## config.mk

```make
export PLATFORM = ihp-sg13g2
export DESIGN_NAME = instruction_fetch
export DESIGN_NICKNAME = d
export VERILOG_FILES = /design/src/rtl/instruction_fetch.sv
export SDC_FILE = /design/constraint.sdc
export NUM_CORES = 1
export LEC_CHECK = 0
export BUFFER_PORTS_ARGS = -buffer_cell sg13g2_buf_4
export CORE_ASPECT_RATIO = 1.4
export CORE_MARGIN = 22
export CORE_UTILIZATION = 43
export CTS_BUF_LIST = sg13g2_buf_8
export DETAILED_ROUTE_END_ITERATION = 10
export PLACE_DENSITY = 0.76
export SLEW_MARGIN = 20
export SYNTH_ARGS = -nofsm -noshare
export SYNTH_HDL_FRONTEND = slang
export SYNTH_SLANG_ARGS = --single-unit
```

## constraint.sdc

```tcl
create_clock -name clk -period 2.7 [get_ports clk]
set_input_delay 0.54 -clock clk [delete_from_list [all_inputs] [get_ports clk]]
set_output_delay 0.54 -clock clk [all_outputs]
set_load 0.01 [all_outputs]
```

## src/rtl/instruction_fetch.sv

```systemverilog
// Multicycle fetch stage: holds the PC, reads one word per instruction
// from the bus and hands it to the decoder with a one-cycle valid pulse.
//
// Ports:
//   clk, reset        rising-edge clock, synchronous active-high reset
//   i_state           CPU phase, 0 = FETCH, 1 = EXECUTE
//   i_exec_done       execute finished; i_pc_we picks target vs PC+4
//   i_pc_next         branch/jump target (low two bits ignored)
//   o_bus_addr/read   read request, held until i_bus_ack
//   i_bus_data/ack    returned word and its one-cycle strobe
//   o_instr/o_valid   captured word and its one-cycle pulse
//   o_pc/o_pc_plus4   address of o_instr and that address plus four
//   o_fetch_err       sticky bus timeout flag
//
// Optional macro FETCH_TIMEOUT_EN adds a TIMEOUT_CYCLES bus-wait limit.
// Without it a fetch waits forever and o_fetch_err is tied low.

module instruction_fetch #(
  parameter logic [31:0] RESET_PC       = 32'h0000_0000,
  parameter int          TIMEOUT_CYCLES = 255
) (
  input  logic        clk,
  input  logic        reset,
  input  logic        i_state,
  input  logic        i_exec_done,
  input  logic        i_pc_we,
  input  logic [31:0] i_pc_next,
  output logic [31:0] o_bus_addr,
  output logic        o_bus_read,
  input  logic [31:0] i_bus_data,
  input  logic        i_bus_ack,
  output logic [31:0] o_instr,
  output logic        o_valid,
  output logic [31:0] o_pc,
  output logic [31:0] o_pc_plus4,
  output logic        o_fetch_err
);

  typedef enum logic [1:0] {
    S_IDLE,
    S_REQ,
    S_HOLD
  } state_t;

  localparam logic [31:0] LP_RST_PC =
    {RESET_PC[31:2], 2'b00};

  state_t      r_state;
  state_t      w_next;
  logic [31:0] r_pc;
  logic [31:0] r_instr;
  logic        r_valid;
  logic [31:0] w_pc_plus4;
  logic        w_ack;
  logic        w_done;
  logic        w_tmo;
  logic        w_unused;

  assign w_pc_plus4 = r_pc + 32'd4;
  assign w_ack      = (r_state == S_REQ) && i_bus_ack;
  assign w_done     = (r_state == S_HOLD) && i_exec_done;

  // Low target bits are always dropped to keep the PC word aligned.
  assign w_unused = ^i_pc_next[1:0];

`ifdef FETCH_TIMEOUT_EN
  localparam logic [15:0] LP_TERM =
    16'(TIMEOUT_CYCLES - 1);

  logic [15:0] r_cnt;
  logic        r_err;

  // r_cnt counts completed REQ cycles; on the Nth REQ cycle it
  // holds N-1, so the terminal cycle is the TIMEOUT_CYCLES-th one.
  // An ack on that cycle still wins.
  assign w_tmo = (r_state == S_REQ) && !i_bus_ack &&
                 (r_cnt == LP_TERM);

  always_ff @(posedge clk) begin
    if (reset) begin
      r_cnt <= '0;
      r_err <= 1'b0;
    end else begin
      if (r_state != S_REQ) begin
        r_cnt <= '0;
      end else if (!i_bus_ack) begin
        r_cnt <= r_cnt + 16'd1;
      end
      if (w_tmo) begin
        r_err <= 1'b1;
      end else if (w_done) begin
        r_err <= 1'b0;
      end
    end
  end

  assign o_fetch_err = r_err;
`else
  logic w_unused_cfg;

  assign w_tmo        = 1'b0;
  assign o_fetch_err  = 1'b0;
  assign w_unused_cfg = (TIMEOUT_CYCLES != 0);
`endif

  always_ff @(posedge clk) begin
    if (reset) begin
      r_state <= S_IDLE;
    end else begin
      r_state <= w_next;
    end
  end

  always_comb begin
    w_next = r_state;
    unique case (r_state)
      S_IDLE: if (!i_state) w_next = S_REQ;
      S_REQ:  if (w_ack || w_tmo) w_next = S_HOLD;
      S_HOLD: if (i_exec_done) w_next = S_IDLE;
      default: w_next = S_IDLE;
    endcase
  end

  always_ff @(posedge clk) begin
    if (reset) begin
      r_pc    <= LP_RST_PC;
      r_instr <= '0;
      r_valid <= 1'b0;
    end else begin
      r_valid <= w_ack || w_tmo;
      if (w_ack) begin
        r_instr <= i_bus_data;
      end else if (w_tmo) begin
        r_instr <= '0;
      end
      if (w_done) begin
        r_pc <= i_pc_we ? {i_pc_next[31:2], 2'b00}
                        : w_pc_plus4;
      end
    end
  end

  assign o_bus_addr = r_pc;
  assign o_bus_read = (r_state == S_REQ);
  assign o_instr    = r_instr;
  assign o_valid    = r_valid;
  assign o_pc       = r_pc;
  assign o_pc_plus4 = w_pc_plus4;

endmodule

```

# == Word level (Yosys, flattened, before mapping) ==
# Index checks and enable logic that the tools add are counted.
# totals
reg_bits,67
inputBits,70
# classes
add_sub_neg,1
n_eq_ne,5
muxes,6
reduce_logical,4
# ops
operator,n
32-bit 2-to-1 mux,2
32-bit by 3-bit adder with 32-bit output (second input constant),1
2-bit 2-to-1 mux,3
2-bit one-hot mux with 3 select lines,1
2-bit inequality test (second input constant),2
3-bit AND reduction,1
2-bit by 1-bit equality test with 1-bit output (second input constant),1
2-bit equality test (second input constant),1
1-bit logical AND,2
2-bit zero test,1
2-bit by 1-bit inequality test with 1-bit output (second input constant),1

# == Logic depth before layout (Yosys ltp) ==
# Gate-level depths: netlist (run 1).
# logic_depth
word_depth,4
depth_mapped,8

# == Least setup slack after synthesis (run 1) ==
# No wires, ideal clock.
# synth_timing
kind,register -> output
startpoint,"reg r_pc[3], in the netlist o_bus_addr[3]"
endpoint,out o_pc_plus4[31]
t_arrival_ns,1.228
required_ns,2.160
slack_ns,0.932
stages_incl_launch_ff,9
n_path_buf,3
path_cell_list,dfrbpq_1 -> buf_16 -> nand4_1 -> buf_4 -> nor4_2 -> nand4_1 -> buf_1 -> nor2_1 -> xor2_1
# synth_between
elab_chain_cells,1
# synth_rtl
item,line_no,source
"start, declared",50,logic [31:0] r_pc;
"start signal, assigned",137,"r_pc <= i_pc_we ? {i_pc_next[31:2], 2'b00}"
32-bit by 3-bit adder with 32-bit output,59,assign w_pc_plus4 = r_pc + 32'd4;
"end, declared",35,"output logic [31:0] o_pc_plus4,"
# Every way passes these cells.

# == Worst setup path after layout (run 1) ==
# layout_timing
startpoint,"reg r_pc[16], in the netlist o_bus_addr[16]"
endpoint,out o_pc_plus4[31]
# The elaborated chain is that of the path after synthesis.

==> impl_metrics.toml, run 1 <==
[die]
start_util_pct = 43.5
die_x_um = 158
core_area_sq_um = 18100
die_area_sq_um = 32300
fp-row-count = 42
die-height_um = 204
taps = 0
ios = 201

[placed_design]
dpl_cell_area_sq_um = 10600
gp_congestion = 0.601
port_buffers = 191
dp_hpwl_um = 17500

[global_route]
grt_pass1_wl_um = 31500
grt_pass1_vias = 4397
track_usage_pct = 8.81
gr-total-overflow = 0
antenna_found_initial = 0
grt_max_degree = 17

[final_layout]
diodes = 0
drive_above_1_share_pct = 27.4
seq_area_sq_um = 3180
layout_commonest_cell = "buf_4"
final_cell_area_sq_um = 11100
multi_input_area_sq_um = 3630
nets = 852
final_cell_mix = "buf_4 (191), nand2_1 (88), dfrbpq_1 (65), tiehi (65), a21oi_1 (63)"
area_growth_pct = 41.0
num-fill-cells = 961

[critical_path]
crit_arrival_ps = 1930
cp-end-kind = "primary output"
crit_fanout = 7
path_class = "reg -> out"
required_ps = 2160
crit_path_start_kind = "register"

[cts]
cts_tree = "done"
root_buffer = "buf_8"
post-cts-setup-buffers = 0
hold_buffers = 0
clk_path_buf_depth = 2
cts_max_level = 4
cts_inserted_buffers = 17
clk_latency_ps = 230
clock_sinks = 65
cts_resized = 0
path_clk_slew_ps = 30

[power_and_ir_drop]
ir_drop_uv = 5720
power.density_nw_per_um2 = 211
p_total_w = 0.00234
p_leak_nw = 520

[drt]
final_antenna_net_count = 0
dr.pass1.iters = 5
vias = 4429
routed_via_density = 5.57
totalWireLength_um = 21000
wire_per_inst_um = 26.5
drtIter0Drc = 272
drc = 0

[logic_synthesis]
synthDistinctLibCells = 36
synth_warnings = 1
syn_area_per_cell_sq_um = 14.5
syn-cell-area_sq_um = 7850
seq_area_frac_synth_pct = 40.5
ys_ff_latch = 65
synthCells = 541

[timing]
tns_ps = 0
rsz0062_at_grt = "no"
finalCritPeriodShare_pct = 91.5
setup_violations = 0
maxSlewHeadroom_pct = 82.1
hold_viol = 0
holdWs_ps = 301
drv_fanout = 1
worst_pin_slew_ps = 449
final_max_slew_viol_count = 0
max_freq_mhz = 405
clock-skew-final_ps = 10.0
min_period_ps = 2470

[worst_hold_path]
hold_path_class = "reg -> reg"

[flow_run]
cap_violations = 0

[outcome]
violations = "max-fanout violations"
status = "complete, but fails checks"
per-stage QoR:
step	worst slack (ps)	instances	utilization, %
3_5_place_dp	443	760	58.5
3_3_place_gp	477	760	58.5
6_report	229	795	61.3
2_1_floorplan	932	611	-
4_1_cts	197	792	61.2
5_1_grt	49.0	795	61.3
cell usage after synthesis, drive strengths merged:
cell	number	area (sq um)
inv	11	65.3
and3	6	76.2
nor3	13	140
nor4	11	152
nand2	88	639
a21oi	63	572
nand4	12	131
xnor2	23	334
nand3	18	163
o21ai	32	290
a221oi	3	43.5
dfrbpq	65	3180
tiehi	1	7.26
or3	5	63.5
xor2	6	87.1
and2	12	109
and4	3	43.5
nand2b	3	27.2
nor2b	5	45.4
nor2	23	167
mux2	8	145
nand3b	4	50.8
a21o	9	114
tielo	1	7.26
a22oi	10	108
or4	6	90.7
or2	4	36.3
buf	96	962
power by group:
part           internal, W  total (W)  switching (W)
combinational     0.000109   0.000208      0.0000986
sequential         0.00134    0.00135      0.0000139
clock             0.000474   0.000776       0.000301
cell families (layout without fill, tap and decap cells):
kind of cell / count (synthesis) / count (layout) / synth area share, %
xor gates and xnor gates: 29 / 29 / 5.36
DFF: 65 / 65 / 40.5
other: 2 / 72 / 0.185
muxes: 8 / 8 / 1.85
AOI/OAI and AO/OA: 117 / 117 / 14.4
and+or+nand+nor: 213 / 213 / 24.6
buffers and inverters: 107 / 291 / 13.1
final cells by class:
type / count / share of cell area (%)
inverter: 11 / 0.590
tie: 72 / 4.72
multi-input combinational: 367 / 32.8
clock buffer: 17 / 3.62
sequential: 65 / 28.8
timing repair buffer: 248 / 28.8
clock inverter: 15 / 0.737
state kept, by name (all words and copies together), names as in the netlist:
signal	cells
o_instr	32
o_bus_addr	30
r_state	2
o_valid	1
critical path: stages (launching register included):
cell      delay (ps)
dfrbpq_1         270
nand4_1          440
nor3_2           280
nand4_1          350
nor2_1           130
xor2_1           130
buf_4            110
per-layer routing:
metal   routed length, um  global-route usage [%]  up-vias
Metal1                  -                       -     2269
Metal2              11000                    22.2     2004
Metal3               9290                    13.5      148
Metal4                680                   0.504        8
Metal5                 25                       0        -
path summary, 6_finish.rpt:
path / start / endpoint / slack (ps) / depth (start not counted)
worst max-delay path: o_bus_addr[16]$_SDFFE_PP0P_ / o_pc_plus4[31] / 230 / 6
worst max register to register: o_bus_addr[4]$_SDFFE_PP0P_ / o_bus_addr[24]$_SDFFE_PP0P_ / 950 / 6
worst min register to register: o_instr[2]$_SDFFE_PP0P_ / o_instr[2]$_SDFFE_PP0P_ / 300 / 2
worst min-delay path: o_instr[2]$_SDFFE_PP0P_ / o_instr[2]$_SDFFE_PP0P_ / 300 / 2
Note: power is estimated with default switching activity, not from simulation.
==> run 2: changes to the inputs <==
Settings changed: CORE_MARGIN 22 to unset.
Clock period 2.7 ns to 2.8 ns, I/O delays scaled along.
==> impl_metrics.toml, run 2 (synthesized netlist as in run 1, its figures left out) <==
[drt]
wl_metal3_um = 8830
dr.pass1.iters = 6
totalWireLength_um = 20100
metal4_length_um = 630
final_antenna_net_count = 0
wl_metal2_um = 10700
vias = 4300
drc = 0
routed_via_density = 5.46
wire_per_inst_um = 25.6
drtIter0Drc = 193

[critical_path]
reg2reg_setup_slack_ps = 1100
crit_fanout = 8
path_class = "reg -> out"
crit_arrival_ps = 1780
cp-end-kind = "primary output"
required_ps = 2240
crit_path_start_kind = "register"

[timing]
clock-skew-final_ps = 4.87
max_freq_mhz = 427
rsz0062_at_grt = "no"
setup_violations = 0
holdWs_ps = 297
final_max_slew_viol_count = 0
hold_viol = 0
drv_fanout = 1
tns_ps = 0
maxSlewHeadroom_pct = 85.6
finalCritPeriodShare_pct = 83.6
worst_pin_slew_ps = 361
min_period_ps = 2340

[cts]
cts_inserted_buffers = 17
clk_latency_ps = 220
post-cts-setup-buffers = 0
clock_sinks = 65
cts_tree = "done"
clk_path_buf_depth = 2
path_clk_slew_ps = 30
root_buffer = "buf_8"
cts_resized = 0
cts_max_level = 4
hold_buffers = 0

[global_route]
antenna_found_initial = 0
track_usage_pct = 9.19
grt_max_degree = 17
grt_pass1_wl_um = 30200
gr-total-overflow = 0
grt_pass1_vias = 4231

[placed_design]
port_buffers = 191
dp_hpwl_um = 16700
gp_congestion = 0.590

[power_and_ir_drop]
p_comb_share_pct = 8.9
ir_drop_uv = 2670
p_total_w = 0.00224
p_switching_w = 0.000392
clock_power_share_pct = 33.0
p_int_w = 0.00185
power.density_nw_per_um2 = 204
p_leak_nw = 495
pwr-share-seq_pct = 58.1
switching_share_pct = 17.5

[die]
die_x_um = 149
taps = 0
fp-row-count = 41
die-height_um = 195
die_area_sq_um = 29100
ios = 201
core_area_sq_um = 17600
start_util_pct = 44.6

[outcome]
status = "complete, but fails checks"
violations = "max-fanout violations"

[flow_run]
cap_violations = 0

[final_layout]
nets = 845
drive_above_1_share_pct = 27.5
num-fill-cells = 931
largest_reg_flops = 32
diodes = 0
final_cell_mix = "buf_4 (191), nand2_1 (88), dfrbpq_1 (65), tiehi (65), a21oi_1 (63)"
area_growth_pct = 40.3
layout_commonest_cell = "buf_4"

[worst_hold_path]
hold_path_class = "reg -> reg"
## run 2: per-layer routing
| metal | share of wire [%] | track usage, % | vias up |
|---|---|---|---|
| Metal1 | - | - | 2256 |
| Metal5 | 0 | 0 | - |
| Metal3 | 44 | 13.9 | 109 |
| Metal4 | 3.1 | 0.137 | 0 |
| Metal2 | 53 | 23.7 | 1935 |
## run 2: stage by stage
step	utilization, %	std cells	area (sq um)	setup WS [ps]
3_5_place_dp	59.8	756	10500	676
2_1_floorplan	-	611	8360	1010
6_report	62.5	788	11000	460
4_1_cts	62.5	788	11000	421
5_1_grt	62.5	788	11000	288
3_3_place_gp	59.8	756	10500	685
## run 2: final cells by class
cell class / count / area (sq um) / share of cell area (%)
Clock buffer: 17 / 401 / 3.64
Clock inverter: 15 / 81.6 / 0.741
Inverter: 11 / 65.3 / 0.593
Multi-Input combinational cell: 367 / 3630 / 32.9
Sequential cell: 65 / 3180 / 28.9
Tie cell: 72 / 523 / 4.74
Timing Repair Buffer: 241 / 3140 / 28.5
## run 2: final timing paths
check / endpoint / start / depth (start not counted)
setup / recovery: o_pc_plus4[31] / o_bus_addr[4]$_SDFFE_PP0P_ / 6
hold reg to reg: o_instr[10]$_SDFFE_PP0P_ / o_instr[10]$_SDFFE_PP0P_ / 2
hold / removal: o_instr[10]$_SDFFE_PP0P_ / o_instr[10]$_SDFFE_PP0P_ / 2
setup reg to reg: o_bus_addr[24]$_SDFFE_PP0P_ / o_bus_addr[4]$_SDFFE_PP0P_ / 6
## run 2: worst max-delay path: stages, from the launching register on
cell	delay (ps)
dfrbpq_1	270
nand4_1	260
nor4_2	300
nand4_1	350
nor2_1	130
xor2_1	130
buf_4	110
## run 2: power groups by stage
stage / Clock [W] / Combinational, W / Sequential (W)
2_1_floorplan: 0 / 0.0000868 / 0.00132
3_3_place_gp: 0 / 0.000194 / 0.00131
6_report: 0.000741 / 0.000200 / 0.00130
3_5_place_dp: 0 / 0.000197 / 0.00132
4_1_cts: 0.000759 / 0.000198 / 0.00130
5_1_grt: 0.000796 / 0.000217 / 0.00131
==> run 3: changes to the inputs <==
Settings changed: PLACE_DENSITY 0.76 to 0.79.
Clock period 2.8 ns to 1.9 ns, I/O delays scaled along.
==> impl_metrics.toml, run 3 (synthesized netlist as in run 1, its figures left out) <==
[global_route]
grt_pass1_vias = 4637
antenna_found_initial = 0
track_usage_pct = 9.77
grt_max_degree = 17
grt_pass1_wl_um = 32300
gr-total-overflow = 0

[drt]
drtIter0Drc = 312
dr.pass1.iters = 4
vias = 4530
final_antenna_net_count = 0
drc = 0
wire_per_inst_um = 25.2
routed_via_density = 5.43
totalWireLength_um = 21000

[die]
die-height_um = 195
start_util_pct = 44.6
ios = 201
fp-row-count = 41
core_area_sq_um = 17600
die_x_um = 149
die_area_sq_um = 29100
taps = 0

[power_and_ir_drop]
pwr-share-seq_pct = 58.0
p_total_w = 0.00331
p_switching_w = 0.000578
switching_share_pct = 17.4
clock_power_share_pct = 33.0
p_comb_share_pct = 9.0
p_leak_nw = 475
p_int_w = 0.00273
power.density_nw_per_um2 = 289
ir_drop_uv = 3570

[timing]
finalCritPeriodShare_pct = 102
hold_viol = 0
setup_violations = 2
max_freq_mhz = 517
clock-skew-final_ps = 5.02
maxSlewHeadroom_pct = 87.3
fin_ws_ps = -33.4
min_period_ps = 1930
drv_fanout = 1
worst_pin_slew_ps = 319
final_max_slew_viol_count = 0
rsz0062_at_grt = "yes"

[final_layout]
layout_commonest_cell = "buf_4"
final_cell_mix = "buf_4 (196), nand2_1 (88), buf_1 (77)"
area_growth_pct = 45.6
drive_above_1_share_pct = 29.4
diodes = 0
largest_reg_flops = 32
nets = 891

[cts]
cts_inserted_buffers = 17
root_buffer = "buf_8"
clock_sinks = 65
cts_tree = "done"
cts_max_level = 4
clk_latency_ps = 230
clk_path_buf_depth = 2
path_clk_slew_ps = 30

[worst_hold_path]
hold_depth = 2
hp-start = "o_instr[27]$_SDFFE_PP0P_"
hold_end = "o_instr[27]$_SDFFE_PP0P_"
hold_path_class = "reg -> reg"

[placed_design]
port_buffers = 191
dp_hpwl_um = 17000
gp_congestion = 0.594
dpl_worst_slack_ps = 141

[critical_path]
crit_fanout = 6
slowest_stage = "nor4_2"
path_class = "reg -> out"
path_common_cell = "buf_4"
crit_path_start_kind = "register"
path_cells = "nand4_1 -> buf_4 -> nor4_2 -> buf_1 -> buf_1 -> nand4_1 -> buf_4 -> xnor2_1 -> buf_4"
ff2ff_path_depth = 16
required_ps = 1520
reg2reg_setup_slack_ps = 70
timing.rr.start = "o_bus_addr[2]$_SDFFE_PP0P_"
crit_arrival_ps = 1550
crit_start = "o_bus_addr[2]$_SDFFE_PP0P_"
slowest_delay_ps = 220
cp-end-kind = "primary output"
timing.rr.end = "o_bus_addr[25]$_SDFFE_PP0P_"

[outcome]
status = "complete, but fails checks"
violations = "max-fanout violations, negative setup slack"

[flow_run]
cap_violations = 0
[run 3: cell count changes in the layout (fill, tap and decap cells not counted)]
cell / delta
nor4_1: -1
buf_4: +5
nor4_2: +1
dfrbpq_1: -8
buf_2: +14
buf_1: +27
dfrbpq_2: +8
[run 3: per-layer routing]
| metal | wire length [um] | part of all wire [%] | global-route usage (%) | vias to the layer above |
|---|---|---|---|---|
| Metal1 | - | - | - | 2348 |
| Metal2 | 11100 | 53 | 25.1 | 2054 |
| Metal3 | 9120 | 43 | 14.8 | 128 |
| Metal4 | 740 | 3.5 | 0.106 | 0 |
| Metal5 | 0 | 0 | 0 | - |
[run 3: worst max path at each step]
stage / to / slack, ps / depth (start not counted)
2_1_floorplan: o_pc_plus4[31] / 290 / 8
3_3_place_gp: o_pc_plus4[31] / 160 / 7
3_5_place_dp: o_pc_plus4[30] / 140 / 7
4_1_cts: o_pc_plus4[30] / 10 / 7
5_1_grt: o_pc_plus4[29] / -120 / 9
6_report: o_pc_plus4[29] / -30 / 9
[run 3: area by class of cell]
type / instances / area [sq um]
timing repair buffer: 287 / 3530
inverter: 11 / 65.3
clock buffer: 17 / 401
fill: 895 / 6190
multi-input combinational: 367 / 3640
clock inverter: 15 / 81.6
tie: 72 / 523
sequential: 65 / 3200
[run 3: power groups by stage]
stage	logic [W]	clock network (W)	registers [W]
final	0.000298	0.00109	0.00192
after global routing	0.000326	0.00117	0.00192
after CTS	0.000294	0.00111	0.00192
after detailed placement	0.000293	0	0.00194
after global placement	0.000288	0	0.00194
after floorplan	0.000128	0	0.00194
[run 3: per-stage QoR]
step           util (%)  instance area, sq um  hold WS [ps]  cells  setup TNS, ps
3_3_place_gp       60.4                 10700           288    770              0
3_5_place_dp       60.4                 10700           294    770              0
5_1_grt            64.9                 11400           292    834           -269
2_1_floorplan         -                  8360           303    611              0
4_1_cts            64.1                 11300           302    821              0
6_report           64.9                 11400           296    834          -53.3
[run 3: timing repair]
item,in CTS,in global routing
endpoints found under the setup margin,13,18
setup buffers,19,15
resized for setup,5,15
pin swaps,5,4
hold buffers,0,0
[run 3: worst max-delay path, delay by kind of cell, from the launching register on]
family,cells,cell delay [ps]
buffers and inverters,5,570
and+or+nand+nor,3,480
DFF,1,190
xor gates and xnor gates,1,80
